## config.mk

```make
export PLATFORM = ihp-sg13g2
export DESIGN_NAME = clock_set_ctrl
export DESIGN_NICKNAME = d
export VERILOG_FILES = /design/src/rtl/clock_set_ctrl_pkg.sv /design/src/rtl/clock_set_ctrl_rise_detect.sv /design/src/rtl/clock_set_ctrl.sv
export SDC_FILE = /design/constraint.sdc
export NUM_CORES = 1
export LEC_CHECK = 0
export BUFFER_PORTS_ARGS = -buffer_cell sg13g2_buf_1
export CORE_ASPECT_RATIO = 2
export CORE_MARGIN = 22
export CORE_UTILIZATION = 57
export CTS_BUF_LIST = sg13g2_buf_16
export DETAILED_ROUTE_END_ITERATION = 12
export PLACE_DENSITY_LB_ADDON = 0.08
export SLEW_MARGIN = 20
export SYNTH_ARGS = -nofsm -noshare
export SYNTH_HDL_FRONTEND = slang
export SYNTH_HIERARCHICAL = 1
export SYNTH_SLANG_ARGS = --single-unit
```

## constraint.sdc

```tcl
create_clock -name clk -period 1.2 [get_ports clk]
set_input_delay 0.18 -clock clk [delete_from_list [all_inputs] [get_ports clk]]
set_output_delay 0.18 -clock clk [all_outputs]
set_load 0.02 [all_outputs]
```

## src/rtl/clock_set_ctrl_pkg.sv

```systemverilog
// clock_pkg
// Shared definitions for the time-setting controller: FSM state encoding,
// edit_field codes, field limits and small helpers for clamping captured
// values and wrapping incremented ones.
package clock_pkg;

  localparam int TIME_W = 6;

  localparam logic [TIME_W-1:0] HH_MAX = 6'd23;
  localparam logic [TIME_W-1:0] MS_MAX = 6'd59;

  typedef enum logic [2:0] {
    ST_RUN    = 3'd0,
    ST_SET_HH = 3'd1,
    ST_SET_MM = 3'd2,
    ST_SET_SS = 3'd3,
    ST_COMMIT = 3'd4
  } state_t;

  typedef enum logic [1:0] {
    FIELD_NONE = 2'd0,
    FIELD_HH   = 2'd1,
    FIELD_MM   = 2'd2,
    FIELD_SS   = 2'd3
  } field_t;

  // A live value beyond the field limit (e.g. a corrupted counter) is
  // replaced by 0 so editing always starts from a legal value.
  function automatic logic [TIME_W-1:0] clamp_field(input logic [TIME_W-1:0] v,
                                                    input logic [TIME_W-1:0] max_v);
    return (v > max_v) ? '0 : v;
  endfunction

  // Increment with wrap to 0 once the limit is reached.
  function automatic logic [TIME_W-1:0] wrap_inc(input logic [TIME_W-1:0] v,
                                                 input logic [TIME_W-1:0] max_v);
    return (v >= max_v) ? '0 : v + TIME_W'(1);
  endfunction

endpackage

```

## src/rtl/clock_set_ctrl_rise_detect.sv

```systemverilog
// rise_detect
// Registered rising-edge detector for a debounced, synchronous button level.
// Ports:
//   clk   - system clock, registers update on the falling edge
//   reset - asynchronous active-low reset
//   btn   - button level
//   rise  - one-cycle pulse, registered, one edge after the rise is sampled
module rise_detect (
  input  logic clk,
  input  logic reset,
  input  logic btn,
  output logic rise
);

  logic btn_q, btn_d;
  logic rise_q, rise_d;

  always_comb begin
    btn_d  = btn;
    rise_d = btn & ~btn_q;
  end

  always_ff @(negedge clk or negedge reset) begin
    if (!reset) begin
      btn_q  <= 1'b0;
      rise_q <= 1'b0;
    end else begin
      btn_q  <= btn_d;
      rise_q <= rise_d;
    end
  end

  assign rise = rise_q;

endmodule

```

## src/rtl/clock_set_ctrl.sv

```systemverilog
// clock_set_ctrl
// Tick scheduler and time-setting controller for the hh:mm:ss counter.
// Divides clk into a one-cycle tick_en, freezes it while the user edits the
// time with mode/inc buttons, and issues a one-cycle load when editing ends.
// Ports:
//   clk                    - system clock, registers update on the falling edge
//   reset                  - asynchronous active-low reset
//   mode_btn, inc_btn      - debounced button levels
//   cur_hh/cur_mm/cur_ss   - live time, captured when editing starts
//   tick_en                - one-cycle advance pulse to the counter
//   load                   - one-cycle strobe, counter takes set_*
//   set_hh/set_mm/set_ss   - edited time values
//   edit_field             - 0 none, 1 hh, 2 mm, 3 ss
module clock_set_ctrl
  import clock_pkg::*;
#(
  parameter int TICK_DIV = 50000000
) (
  input  logic              clk,
  input  logic              reset,
  input  logic              mode_btn,
  input  logic              inc_btn,
  input  logic [TIME_W-1:0] cur_hh,
  input  logic [TIME_W-1:0] cur_mm,
  input  logic [TIME_W-1:0] cur_ss,
  output logic              tick_en,
  output logic              load,
  output logic [TIME_W-1:0] set_hh,
  output logic [TIME_W-1:0] set_mm,
  output logic [TIME_W-1:0] set_ss,
  output logic [1:0]        edit_field
);

  localparam int PRESC_W = (TICK_DIV > 1) ? $clog2(TICK_DIV) : 1;
  localparam logic [PRESC_W-1:0] PRESC_LAST = PRESC_W'(TICK_DIV - 1);

  logic mode_rise, inc_rise;

  rise_detect u_mode_rise (
    .clk   (clk),
    .reset (reset),
    .btn   (mode_btn),
    .rise  (mode_rise)
  );

  rise_detect u_inc_rise (
    .clk   (clk),
    .reset (reset),
    .btn   (inc_btn),
    .rise  (inc_rise)
  );

  state_t              state_q, state_d;
  logic [PRESC_W-1:0]  presc_q, presc_d;
  logic                tick_q, tick_d;
  logic                load_q, load_d;
  logic [TIME_W-1:0]   set_hh_q, set_hh_d;
  logic [TIME_W-1:0]   set_mm_q, set_mm_d;
  logic [TIME_W-1:0]   set_ss_q, set_ss_d;
  field_t              edit_field_q, edit_field_d;

  // mode_rise is checked before inc_rise in every SET state so a
  // simultaneous increment is dropped.
  always_comb begin
    state_d  = state_q;
    presc_d  = presc_q;
    tick_d   = 1'b0;
    set_hh_d = set_hh_q;
    set_mm_d = set_mm_q;
    set_ss_d = set_ss_q;

    case (state_q)
      ST_RUN: begin
        if (mode_rise) begin
          // Leaving RUN: the prescaler holds and no tick is issued, so
          // tick_en can never appear in a SET state.
          state_d  = ST_SET_HH;
          set_hh_d = clamp_field(cur_hh, HH_MAX);
          set_mm_d = clamp_field(cur_mm, MS_MAX);
          set_ss_d = clamp_field(cur_ss, MS_MAX);
        end else if (presc_q == PRESC_LAST) begin
          tick_d  = 1'b1;
          presc_d = '0;
        end else begin
          presc_d = presc_q + PRESC_W'(1);
        end
      end
      ST_SET_HH: begin
        if (mode_rise)     state_d  = ST_SET_MM;
        else if (inc_rise) set_hh_d = wrap_inc(set_hh_q, HH_MAX);
      end
      ST_SET_MM: begin
        if (mode_rise)     state_d  = ST_SET_SS;
        else if (inc_rise) set_mm_d = wrap_inc(set_mm_q, MS_MAX);
      end
      ST_SET_SS: begin
        if (mode_rise)     state_d  = ST_COMMIT;
        else if (inc_rise) set_ss_d = wrap_inc(set_ss_q, MS_MAX);
      end
      ST_COMMIT: begin
        // Restart the prescaler so the first tick comes a full period later.
        state_d = ST_RUN;
        presc_d = '0;
      end
      default: begin
        state_d = ST_RUN;
        presc_d = '0;
      end
    endcase

    // load and edit_field are registered from the next state so they line
    // up with the state they describe.
    load_d = (state_d == ST_COMMIT);
    case (state_d)
      ST_SET_HH: edit_field_d = FIELD_HH;
      ST_SET_MM: edit_field_d = FIELD_MM;
      ST_SET_SS: edit_field_d = FIELD_SS;
      default:   edit_field_d = FIELD_NONE;
    endcase
  end

  always_ff @(negedge clk or negedge reset) begin
    if (!reset) begin
      state_q      <= ST_RUN;
      presc_q      <= '0;
      tick_q       <= 1'b0;
      load_q       <= 1'b0;
      set_hh_q     <= '0;
      set_mm_q     <= '0;
      set_ss_q     <= '0;
      edit_field_q <= FIELD_NONE;
    end else begin
      state_q      <= state_d;
      presc_q      <= presc_d;
      tick_q       <= tick_d;
      load_q       <= load_d;
      set_hh_q     <= set_hh_d;
      set_mm_q     <= set_mm_d;
      set_ss_q     <= set_ss_d;
      edit_field_q <= edit_field_d;
    end
  end

  assign tick_en    = tick_q;
  assign load       = load_q;
  assign set_hh     = set_hh_q;
  assign set_mm     = set_mm_q;
  assign set_ss     = set_ss_q;
  assign edit_field = edit_field_q;

endmodule

```

==> results of run 1 <==
synthesized netlist by cell type, drive strengths merged:
master | n | area share [%]
and4 | 2 | 0.56
nand3b | 1 | 0.25
a22oi | 20 | 4.2
or4 | 1 | 0.28
a21oi | 16 | 2.8
nand4 | 9 | 1.9
nor2 | 31 | 4.4
nand3 | 11 | 1.9
a221oi | 3 | 0.85
nand2 | 19 | 2.7
nand2b | 6 | 1.1
xor2 | 8 | 2.3
and3 | 6 | 1.5
buf | 15 | 3.0
nor3 | 20 | 3.9
tielo | 1 | 0.14
a21o | 3 | 0.74
and2 | 8 | 1.4
nor2b | 12 | 2.3
nor4 | 7 | 2.1
o21ai | 37 | 6.5
inv | 19 | 2.0
or3 | 2 | 0.53
xnor2 | 14 | 3.9
or2 | 1 | 0.18
dfrbpq | 51 | 49
worst register-to-register path, stage delays in order (launching register included):
cell	delay [ns]
dfrbpq_1	0.21
nand4_1	0.16
buf_2	0.13
or4_1	0.19
buf_8	0.10
nor4_2	0.20
xnor2_1	0.14
nor2_1	0.05
kinds of logic (layout without fill, tap and decap cells):
logic type	Yosys count	in the layout
AO/OA/AOI/OAI	79	79
XOR/XNOR	22	22
AND/OR/NAND/NOR	136	136
buffers and inverters	34	237
flip-flops	51	51
other	1	1
through the flow:
step	util, %	TNS [ns]	cell area [sq um]	std cells
after floorplan	-	-1.903	5200	323
after global placement	69.25	-6.818	6113	437
after detailed placement	69.25	-7.564	6113	437
after CTS	82.55	-1.205	7287	508
after global routing	86.74	-3.979	7657	526
final	86.74	-1.609	7657	526
worst paths after layout:
kind,start,to,slack [ns],cells after the start
max in group asynchronous,reset,presc_q[22],0.07,3
min in group asynchronous,reset,set_mm[0],0.86,1
min,u_mode_rise/btn_q,u_mode_rise/rise,0.24,1
min reg2reg,u_mode_rise/btn_q,u_mode_rise/rise,0.24,1
max,presc_q[9],presc_q[18],-0.10,7
max reg2reg,presc_q[9],presc_q[18],-0.10,7
per-layer routing:
metal	share of wire, %	vias up	track usage, %
Metal1	-	1586	-
Metal2	61	1428	27.51
Metal3	30	186	8.676
Metal4	9.7	2	0.2494
Metal5	0.024	-	0
area by class of cell:
cell class                 count  area, sq um  area share (%)
timing repair buffer         156         1834           23.96
inverter                      16        87.09           1.137
tie                            1        7.258         0.09479
sequential                    51         2540           33.18
multi-input combinational    237         2475           32.32
clock inverter                56        304.8           3.981
clock buffer                   9        408.2           5.332
what timing repair did:
item | 4_1_cts | 5_1_grt
setup buffers | 9 | 18
hold buffers | 0 | 0
gates resized for setup | 67 | 39
setup endpoints to repair | 35 | 61
pin swaps | 6 | 21
sequential cells by signal (all words and copies together), names as in the netlist, 5 cells and up:
signal and count:
set_hh 5, set_ss 6, set_mm 6, presc_q 26
power by group:
part,internal (W),switching [W]
registers,0.00286,0.000184
clock network,0.00124,0.000800
logic,0.00141,0.00138
placed cells by master, fill, tap and decap left out, drive strengths merged, types with 12 or more instances in the layout:
master and instances:
nor3 20, xnor2 14, o21ai 37, buf 165
nand2 19, nor2 31, a22oi 20, nor2b 12
dfrbpq 51, inv 72, a21oi 16
==> run_summary.xml, run 1 <==
<?xml version="1.0" encoding="UTF-8"?>
<metrics>
  <group name="run_status">
    <metric name="run_status" unit="">finished with violations</metric>
    <metric name="failing_checks" unit="">negative setup slack</metric>
  </group>
  <group name="sta">
    <metric name="timing.final.ws_setup" unit="ns">-0.1023</metric>
    <metric name="achievable-frequency" unit="MHz">767.9</metric>
    <metric name="max_slew_margin" unit="%">89.10</metric>
    <metric name="unrepaired_setup_endpoints_after_global_routing" unit="">true</metric>
    <metric name="finalHoldViolCount" unit="">0</metric>
    <metric name="drv_fanout" unit="">0</metric>
    <metric name="share_of_the_clock_period_used_by_the_worst_path" unit="%">108.5</metric>
    <metric name="max_slew.worst_pin.slew" unit="ns">0.2733</metric>
    <metric name="min_period" unit="ns">1.302</metric>
    <metric name="setup_viol" unit="">34</metric>
    <metric name="clock_skews" unit="ns">0.02092</metric>
    <metric name="slew_violations" unit="">0</metric>
    <metric name="fin_hold_ws" unit="ns">0.2384</metric>
  </group>
  <group name="synth">
    <metric name="synth-compound-area-share" unit="%">15.14</metric>
    <metric name="fraction_of_synthesized_area_in_multiplexers" unit="%">0</metric>
    <metric name="ys_ff_latch" unit="">51</metric>
    <metric name="synth_simple_gate_area_share" unit="%">24.95</metric>
    <metric name="number_of_instances_in_the_synthesized_netlist" unit="">323</metric>
    <metric name="syn_area_per_cell" unit="sq um">15.94</metric>
    <metric name="syn-cell-area" unit="sq um">5149</metric>
    <metric name="yosysSeqAreaShare" unit="%">48.53</metric>
    <metric name="yosys_warnings" unit="">5</metric>
    <metric name="synthesis.nets" unit="">345</metric>
    <metric name="post_synth_num_cell_types" unit="">32</metric>
    <metric name="synth-xor-area-share" unit="%">6.202</metric>
    <metric name="combinational_family_with_the_most_area_after_synthesis" unit="">simple AND/OR/NAND/NOR gates</metric>
  </group>
  <group name="route">
    <metric name="drt-initial-drc-count" unit="">261</metric>
    <metric name="antenna_violating_nets_post_route" unit="">0</metric>
    <metric name="mean_routed_wirelength_per_cell" unit="microns">24.10</metric>
    <metric name="residual_drc_count" unit="">0</metric>
    <metric name="detailedRoute.firstPassIterationCount" unit="">4</metric>
    <metric name="routed_wirelength" unit="mm">12.68</metric>
    <metric name="route.metal3.wl" unit="mm">3.743</metric>
    <metric name="drt-vias-per-instance" unit="">6.087</metric>
    <metric name="drt-metal2-wl" unit="mm">7.704</metric>
    <metric name="vias" unit="">3202</metric>
    <metric name="wl_metal4" unit="mm">1.224</metric>
  </group>
  <group name="clock_network">
    <metric name="root_buffer" unit="">buf_16</metric>
    <metric name="tritoncts.num_buffers" unit="">9</metric>
    <metric name="tritoncts" unit="">built</metric>
    <metric name="clockBufferDepth" unit="">2</metric>
    <metric name="htree_num_levels" unit="">3</metric>
    <metric name="clkLatencyLatePin" unit="ns">0.21</metric>
    <metric name="clk_pin_slew_worst_paths" unit="ns">0.04</metric>
    <metric name="numClockSinks" unit="">51</metric>
  </group>
  <group name="pwr">
    <metric name="totalPowerFinal" unit="W">0.007876</metric>
    <metric name="static-leakage-power" unit="nW">145.9</metric>
    <metric name="ir_drop" unit="V">0.01503</metric>
    <metric name="power_density" unit="nW/um^2">1029</metric>
  </group>
  <group name="setup_path">
    <metric name="crit_buf_inv" unit="">2</metric>
    <metric name="timing.critical_path.max_delay_family" unit="">simple AND/OR/NAND/NOR gates</metric>
    <metric name="worst_path_max_delay_cell" unit="">dfrbpq_1</metric>
    <metric name="cp_data_arrival_time" unit="ns">1.98</metric>
    <metric name="critPathMaxStageDelay" unit="ns">0.21</metric>
    <metric name="timing.critical_path.required" unit="ns">1.88</metric>
    <metric name="end_kind" unit="">flop</metric>
    <metric name="crit_path_max_fanout" unit="">3</metric>
    <metric name="worst-setup-path-type" unit="">flop to flop</metric>
    <metric name="cp_cell_sequence" unit="">nand4_1 -&gt; buf_2 -&gt; or4_1 -&gt; buf_8 -&gt; nor4_2 -&gt; xnor2_1 -&gt; nor2_1</metric>
    <metric name="critPathLaunchType" unit="">flop</metric>
  </group>
  <group name="place">
    <metric name="buffers_added_on_ports" unit="">42</metric>
    <metric name="globalplace.congestion" unit="">0.5225</metric>
    <metric name="sum_of_net_half_perimeters_after_detailed_placement" unit="mm">8.564</metric>
    <metric name="pre_cts_ws" unit="ns">-0.2251</metric>
  </group>
  <group name="job">
    <metric name="max_cap_viol_count" unit="">0</metric>
  </group>
  <group name="global_route">
    <metric name="grtUsageTotal" unit="%">8.429</metric>
    <metric name="grt_first_pass_wirelength" unit="mm">18.13</metric>
    <metric name="grt_max_degree" unit="">9</metric>
    <metric name="overflow" unit="">0</metric>
    <metric name="via_count_of_the_first_global_routing_pass" unit="">2682</metric>
    <metric name="grt_antenna_before_repair" unit="">0</metric>
  </group>
  <group name="floorplan">
    <metric name="core.rowCount" unit="">35</metric>
    <metric name="tapCellCount" unit="">0</metric>
    <metric name="start_util" unit="%">58.34</metric>
    <metric name="ioPinCount" unit="">44</metric>
    <metric name="die-width" unit="microns">111.2</metric>
    <metric name="die_h" unit="microns">178.4</metric>
    <metric name="core_area" unit="sq um">8827</metric>
    <metric name="die_footprint" unit="sq um">19840</metric>
  </group>
  <group name="layout">
    <metric name="layout-area-overhead-vs-synth" unit="%">48.70</metric>
    <metric name="drive_gt1_share" unit="%">23.76</metric>
    <metric name="num-fill-cells" unit="">297</metric>
    <metric name="antennaDiodeCount" unit="">0</metric>
    <metric name="final_net_count" unit="">545</metric>
  </group>
  <group name="worst_hold_path">
    <metric name="hold_class" unit="">flop to flop</metric>
  </group>
</metrics>
Note: power is estimated with default switching activity, not from simulation.
==> run 2: changes to the inputs <==
--- a/config.mk
+++ b/config.mk
@@ -12,8 +12,10 @@
 export CTS_BUF_LIST = sg13g2_buf_16
 export DETAILED_ROUTE_END_ITERATION = 12
 export PLACE_DENSITY_LB_ADDON = 0.08
+export SKIP_CTS_REPAIR_TIMING = 1
 export SLEW_MARGIN = 20
 export SYNTH_ARGS = -nofsm -noshare
 export SYNTH_HDL_FRONTEND = slang
 export SYNTH_HIERARCHICAL = 1
 export SYNTH_SLANG_ARGS = --single-unit
+export TNS_END_PERCENT = 10
==> run_summary.xml, run 2 (synthesized netlist as in run 1, its figures left out) <==
<?xml version="1.0" encoding="UTF-8"?>
<metrics>
  <group name="run_status">
    <metric name="run_status" unit="">finished with violations</metric>
    <metric name="failing_checks" unit="">negative setup slack</metric>
  </group>
  <group name="global_route">
    <metric name="via_count_of_the_first_global_routing_pass" unit="">2759</metric>
    <metric name="grt_antenna_before_repair" unit="">0</metric>
    <metric name="grt_max_degree" unit="">9</metric>
    <metric name="grtUsageTotal" unit="%">8.010</metric>
    <metric name="overflow" unit="">0</metric>
    <metric name="grt_first_pass_wirelength" unit="mm">17.37</metric>
  </group>
  <group name="route">
    <metric name="drt-vias-per-instance" unit="">5.814</metric>
    <metric name="vias" unit="">2977</metric>
    <metric name="detailedRoute.firstPassIterationCount" unit="">4</metric>
    <metric name="drt-initial-drc-count" unit="">219</metric>
    <metric name="mean_routed_wirelength_per_cell" unit="microns">22.74</metric>
    <metric name="routed_wirelength" unit="mm">11.65</metric>
    <metric name="antenna_violating_nets_post_route" unit="">0</metric>
    <metric name="residual_drc_count" unit="">0</metric>
  </group>
  <group name="place">
    <metric name="post-place-cells" unit="">444</metric>
    <metric name="globalplace.congestion" unit="">0.5148</metric>
    <metric name="placed_cell_area" unit="sq um">6187</metric>
    <metric name="sum_of_net_half_perimeters_after_detailed_placement" unit="mm">8.608</metric>
    <metric name="buffers_added_on_ports" unit="">42</metric>
  </group>
  <group name="setup_path">
    <metric name="timing.critical_path.max_delay_family" unit="">flip-flops</metric>
    <metric name="crit_path_max_fanout" unit="">4</metric>
    <metric name="cp_cell_sequence" unit="">buf_8</metric>
    <metric name="crit_buf_inv" unit="">1</metric>
    <metric name="cp_data_arrival_time" unit="ns">1.11</metric>
    <metric name="critPathMaxStageDelay" unit="ns">0.22</metric>
    <metric name="worst_path_max_delay_cell" unit="">dfrbpq_2</metric>
    <metric name="critPathLaunchType" unit="">flop</metric>
    <metric name="regToRegEndpoint" unit="">set_ss[5]</metric>
    <metric name="timing.critical_path.required" unit="ns">1.02</metric>
    <metric name="end_kind" unit="">output pin</metric>
    <metric name="timing.rr.start" unit="">state_q[0]</metric>
    <metric name="regToRegSetupSlack" unit="ns">0</metric>
    <metric name="rr_worst_depth" unit="">7</metric>
    <metric name="worst-setup-path-type" unit="">flop to output pin</metric>
  </group>
  <group name="floorplan">
    <metric name="start_util" unit="%">58.34</metric>
    <metric name="core.rowCount" unit="">35</metric>
    <metric name="core_area" unit="sq um">8827</metric>
    <metric name="die-width" unit="microns">111.2</metric>
    <metric name="ioPinCount" unit="">44</metric>
    <metric name="die_footprint" unit="sq um">19840</metric>
    <metric name="die_h" unit="microns">178.4</metric>
    <metric name="tapCellCount" unit="">0</metric>
  </group>
  <group name="layout">
    <metric name="final_net_count" unit="">531</metric>
    <metric name="drive_gt1_share" unit="%">17.58</metric>
    <metric name="num-fill-cells" unit="">347</metric>
    <metric name="antennaDiodeCount" unit="">0</metric>
    <metric name="fin_cells" unit="">512</metric>
    <metric name="leading_cell_type_in_the_layout_fill_and_taps_excluded" unit="">buf_1</metric>
    <metric name="layout.cells.most_common_list" unit="">buf_1 (96), inv_1 (72), o21ai_1 (37), dfrbpq_1 (35), nor2_1 (31)</metric>
    <metric name="largest_register_ffs" unit="">26</metric>
    <metric name="layout-area-overhead-vs-synth" unit="%">41.51</metric>
    <metric name="max_flop_register" unit="">presc_q</metric>
    <metric name="finalInstanceArea" unit="sq um">7287</metric>
  </group>
  <group name="worst_hold_path">
    <metric name="min_path_cells" unit="">1</metric>
    <metric name="timing.hold.worst.start" unit="">u_inc_rise/btn_q</metric>
    <metric name="worst_hold_path.endpoint" unit="">u_inc_rise/rise</metric>
    <metric name="hold_class" unit="">flop to flop</metric>
  </group>
  <group name="pwr">
    <metric name="ir_drop" unit="V">0.01119</metric>
    <metric name="static-leakage-power" unit="nW">153.7</metric>
    <metric name="power_density" unit="nW/um^2">1013</metric>
  </group>
  <group name="sta">
    <metric name="fin_hold_ws" unit="ns">0.2404</metric>
    <metric name="max_slew.worst_pin.slew" unit="ns">0.2382</metric>
    <metric name="setup_tns" unit="ns">-1.423</metric>
    <metric name="finalHoldViolCount" unit="">0</metric>
    <metric name="unrepaired_setup_endpoints_after_global_routing" unit="">true</metric>
    <metric name="timing.final.ws_setup" unit="ns">-0.09080</metric>
    <metric name="drv_fanout" unit="">0</metric>
    <metric name="max_slew_margin" unit="%">90.50</metric>
    <metric name="slew_violations" unit="">0</metric>
    <metric name="clock_skews" unit="ns">0.01679</metric>
    <metric name="setup_viol" unit="">27</metric>
  </group>
  <group name="clock_network">
    <metric name="clockBufferDepth" unit="">2</metric>
    <metric name="clkLatencyLatePin" unit="ns">0.21</metric>
    <metric name="htree_num_levels" unit="">3</metric>
    <metric name="numClockSinks" unit="">51</metric>
    <metric name="tritoncts.num_buffers" unit="">9</metric>
    <metric name="clk_pin_slew_worst_paths" unit="ns">0.02</metric>
    <metric name="root_buffer" unit="">buf_16</metric>
    <metric name="tritoncts" unit="">built</metric>
  </group>
  <group name="job">
    <metric name="max_cap_viol_count" unit="">0</metric>
  </group>
</metrics>
## run 2: through the flow
step           power, W  setup slack, ns  util (%)
6_report       0.007382         -0.09080     82.55
5_1_grt        0.007764          -0.1300     82.55
4_1_cts        0.006917          -0.1747     77.99
3_5_place_dp   0.005100          -0.2409     70.09
3_3_place_gp   0.005038          -0.1974     70.09
2_1_floorplan  0.004300          -0.1642         -
## run 2: how the worst max path moves through the flow
| stage | startpoint | end | slack [ns] | depth (start not counted) |
|---|---|---|---|---|
| after detailed placement | cur_hh[3] | set_hh[1] | -0.24 | 5 |
| final | edit_field[1] | edit_field[1] | -0.09 | 1 |
| after CTS | edit_field[1] | edit_field[1] | -0.17 | 1 |
| after floorplan | cur_hh[3] | set_hh[0] | -0.16 | 3 |
| after global placement | cur_mm[2] | set_mm[2] | -0.20 | 5 |
| after global routing | edit_field[1] | edit_field[1] | -0.13 | 1 |
## run 2: cell type report
| type | instances | area (sq um) | area share [%] |
|---|---|---|---|
| clock buffer | 9 | 408.2 | 5.603 |
| clock inverter | 56 | 304.8 | 4.183 |
| inverter | 16 | 87.09 | 1.195 |
| multi-input combinational | 237 | 2442 | 33.52 |
| sequential | 51 | 2527 | 34.69 |
| tie | 1 | 7.258 | 0.09960 |
| timing repair buffer | 142 | 1510 | 20.72 |
## run 2: power breakdown
| group | internal [W] | switching, W |
|---|---|---|
| clock network | 0.00124 | 0.000790 |
| registers | 0.00283 | 0.000158 |
| logic | 0.00105 | 0.00131 |
## run 2: per-layer routing
layer / routed length, microns / GRT usage [%]
Metal5: 0 / 0
Metal4: 727 / 0.2993
Metal3: 3593 / 8.822
Metal2: 7325 / 25.29
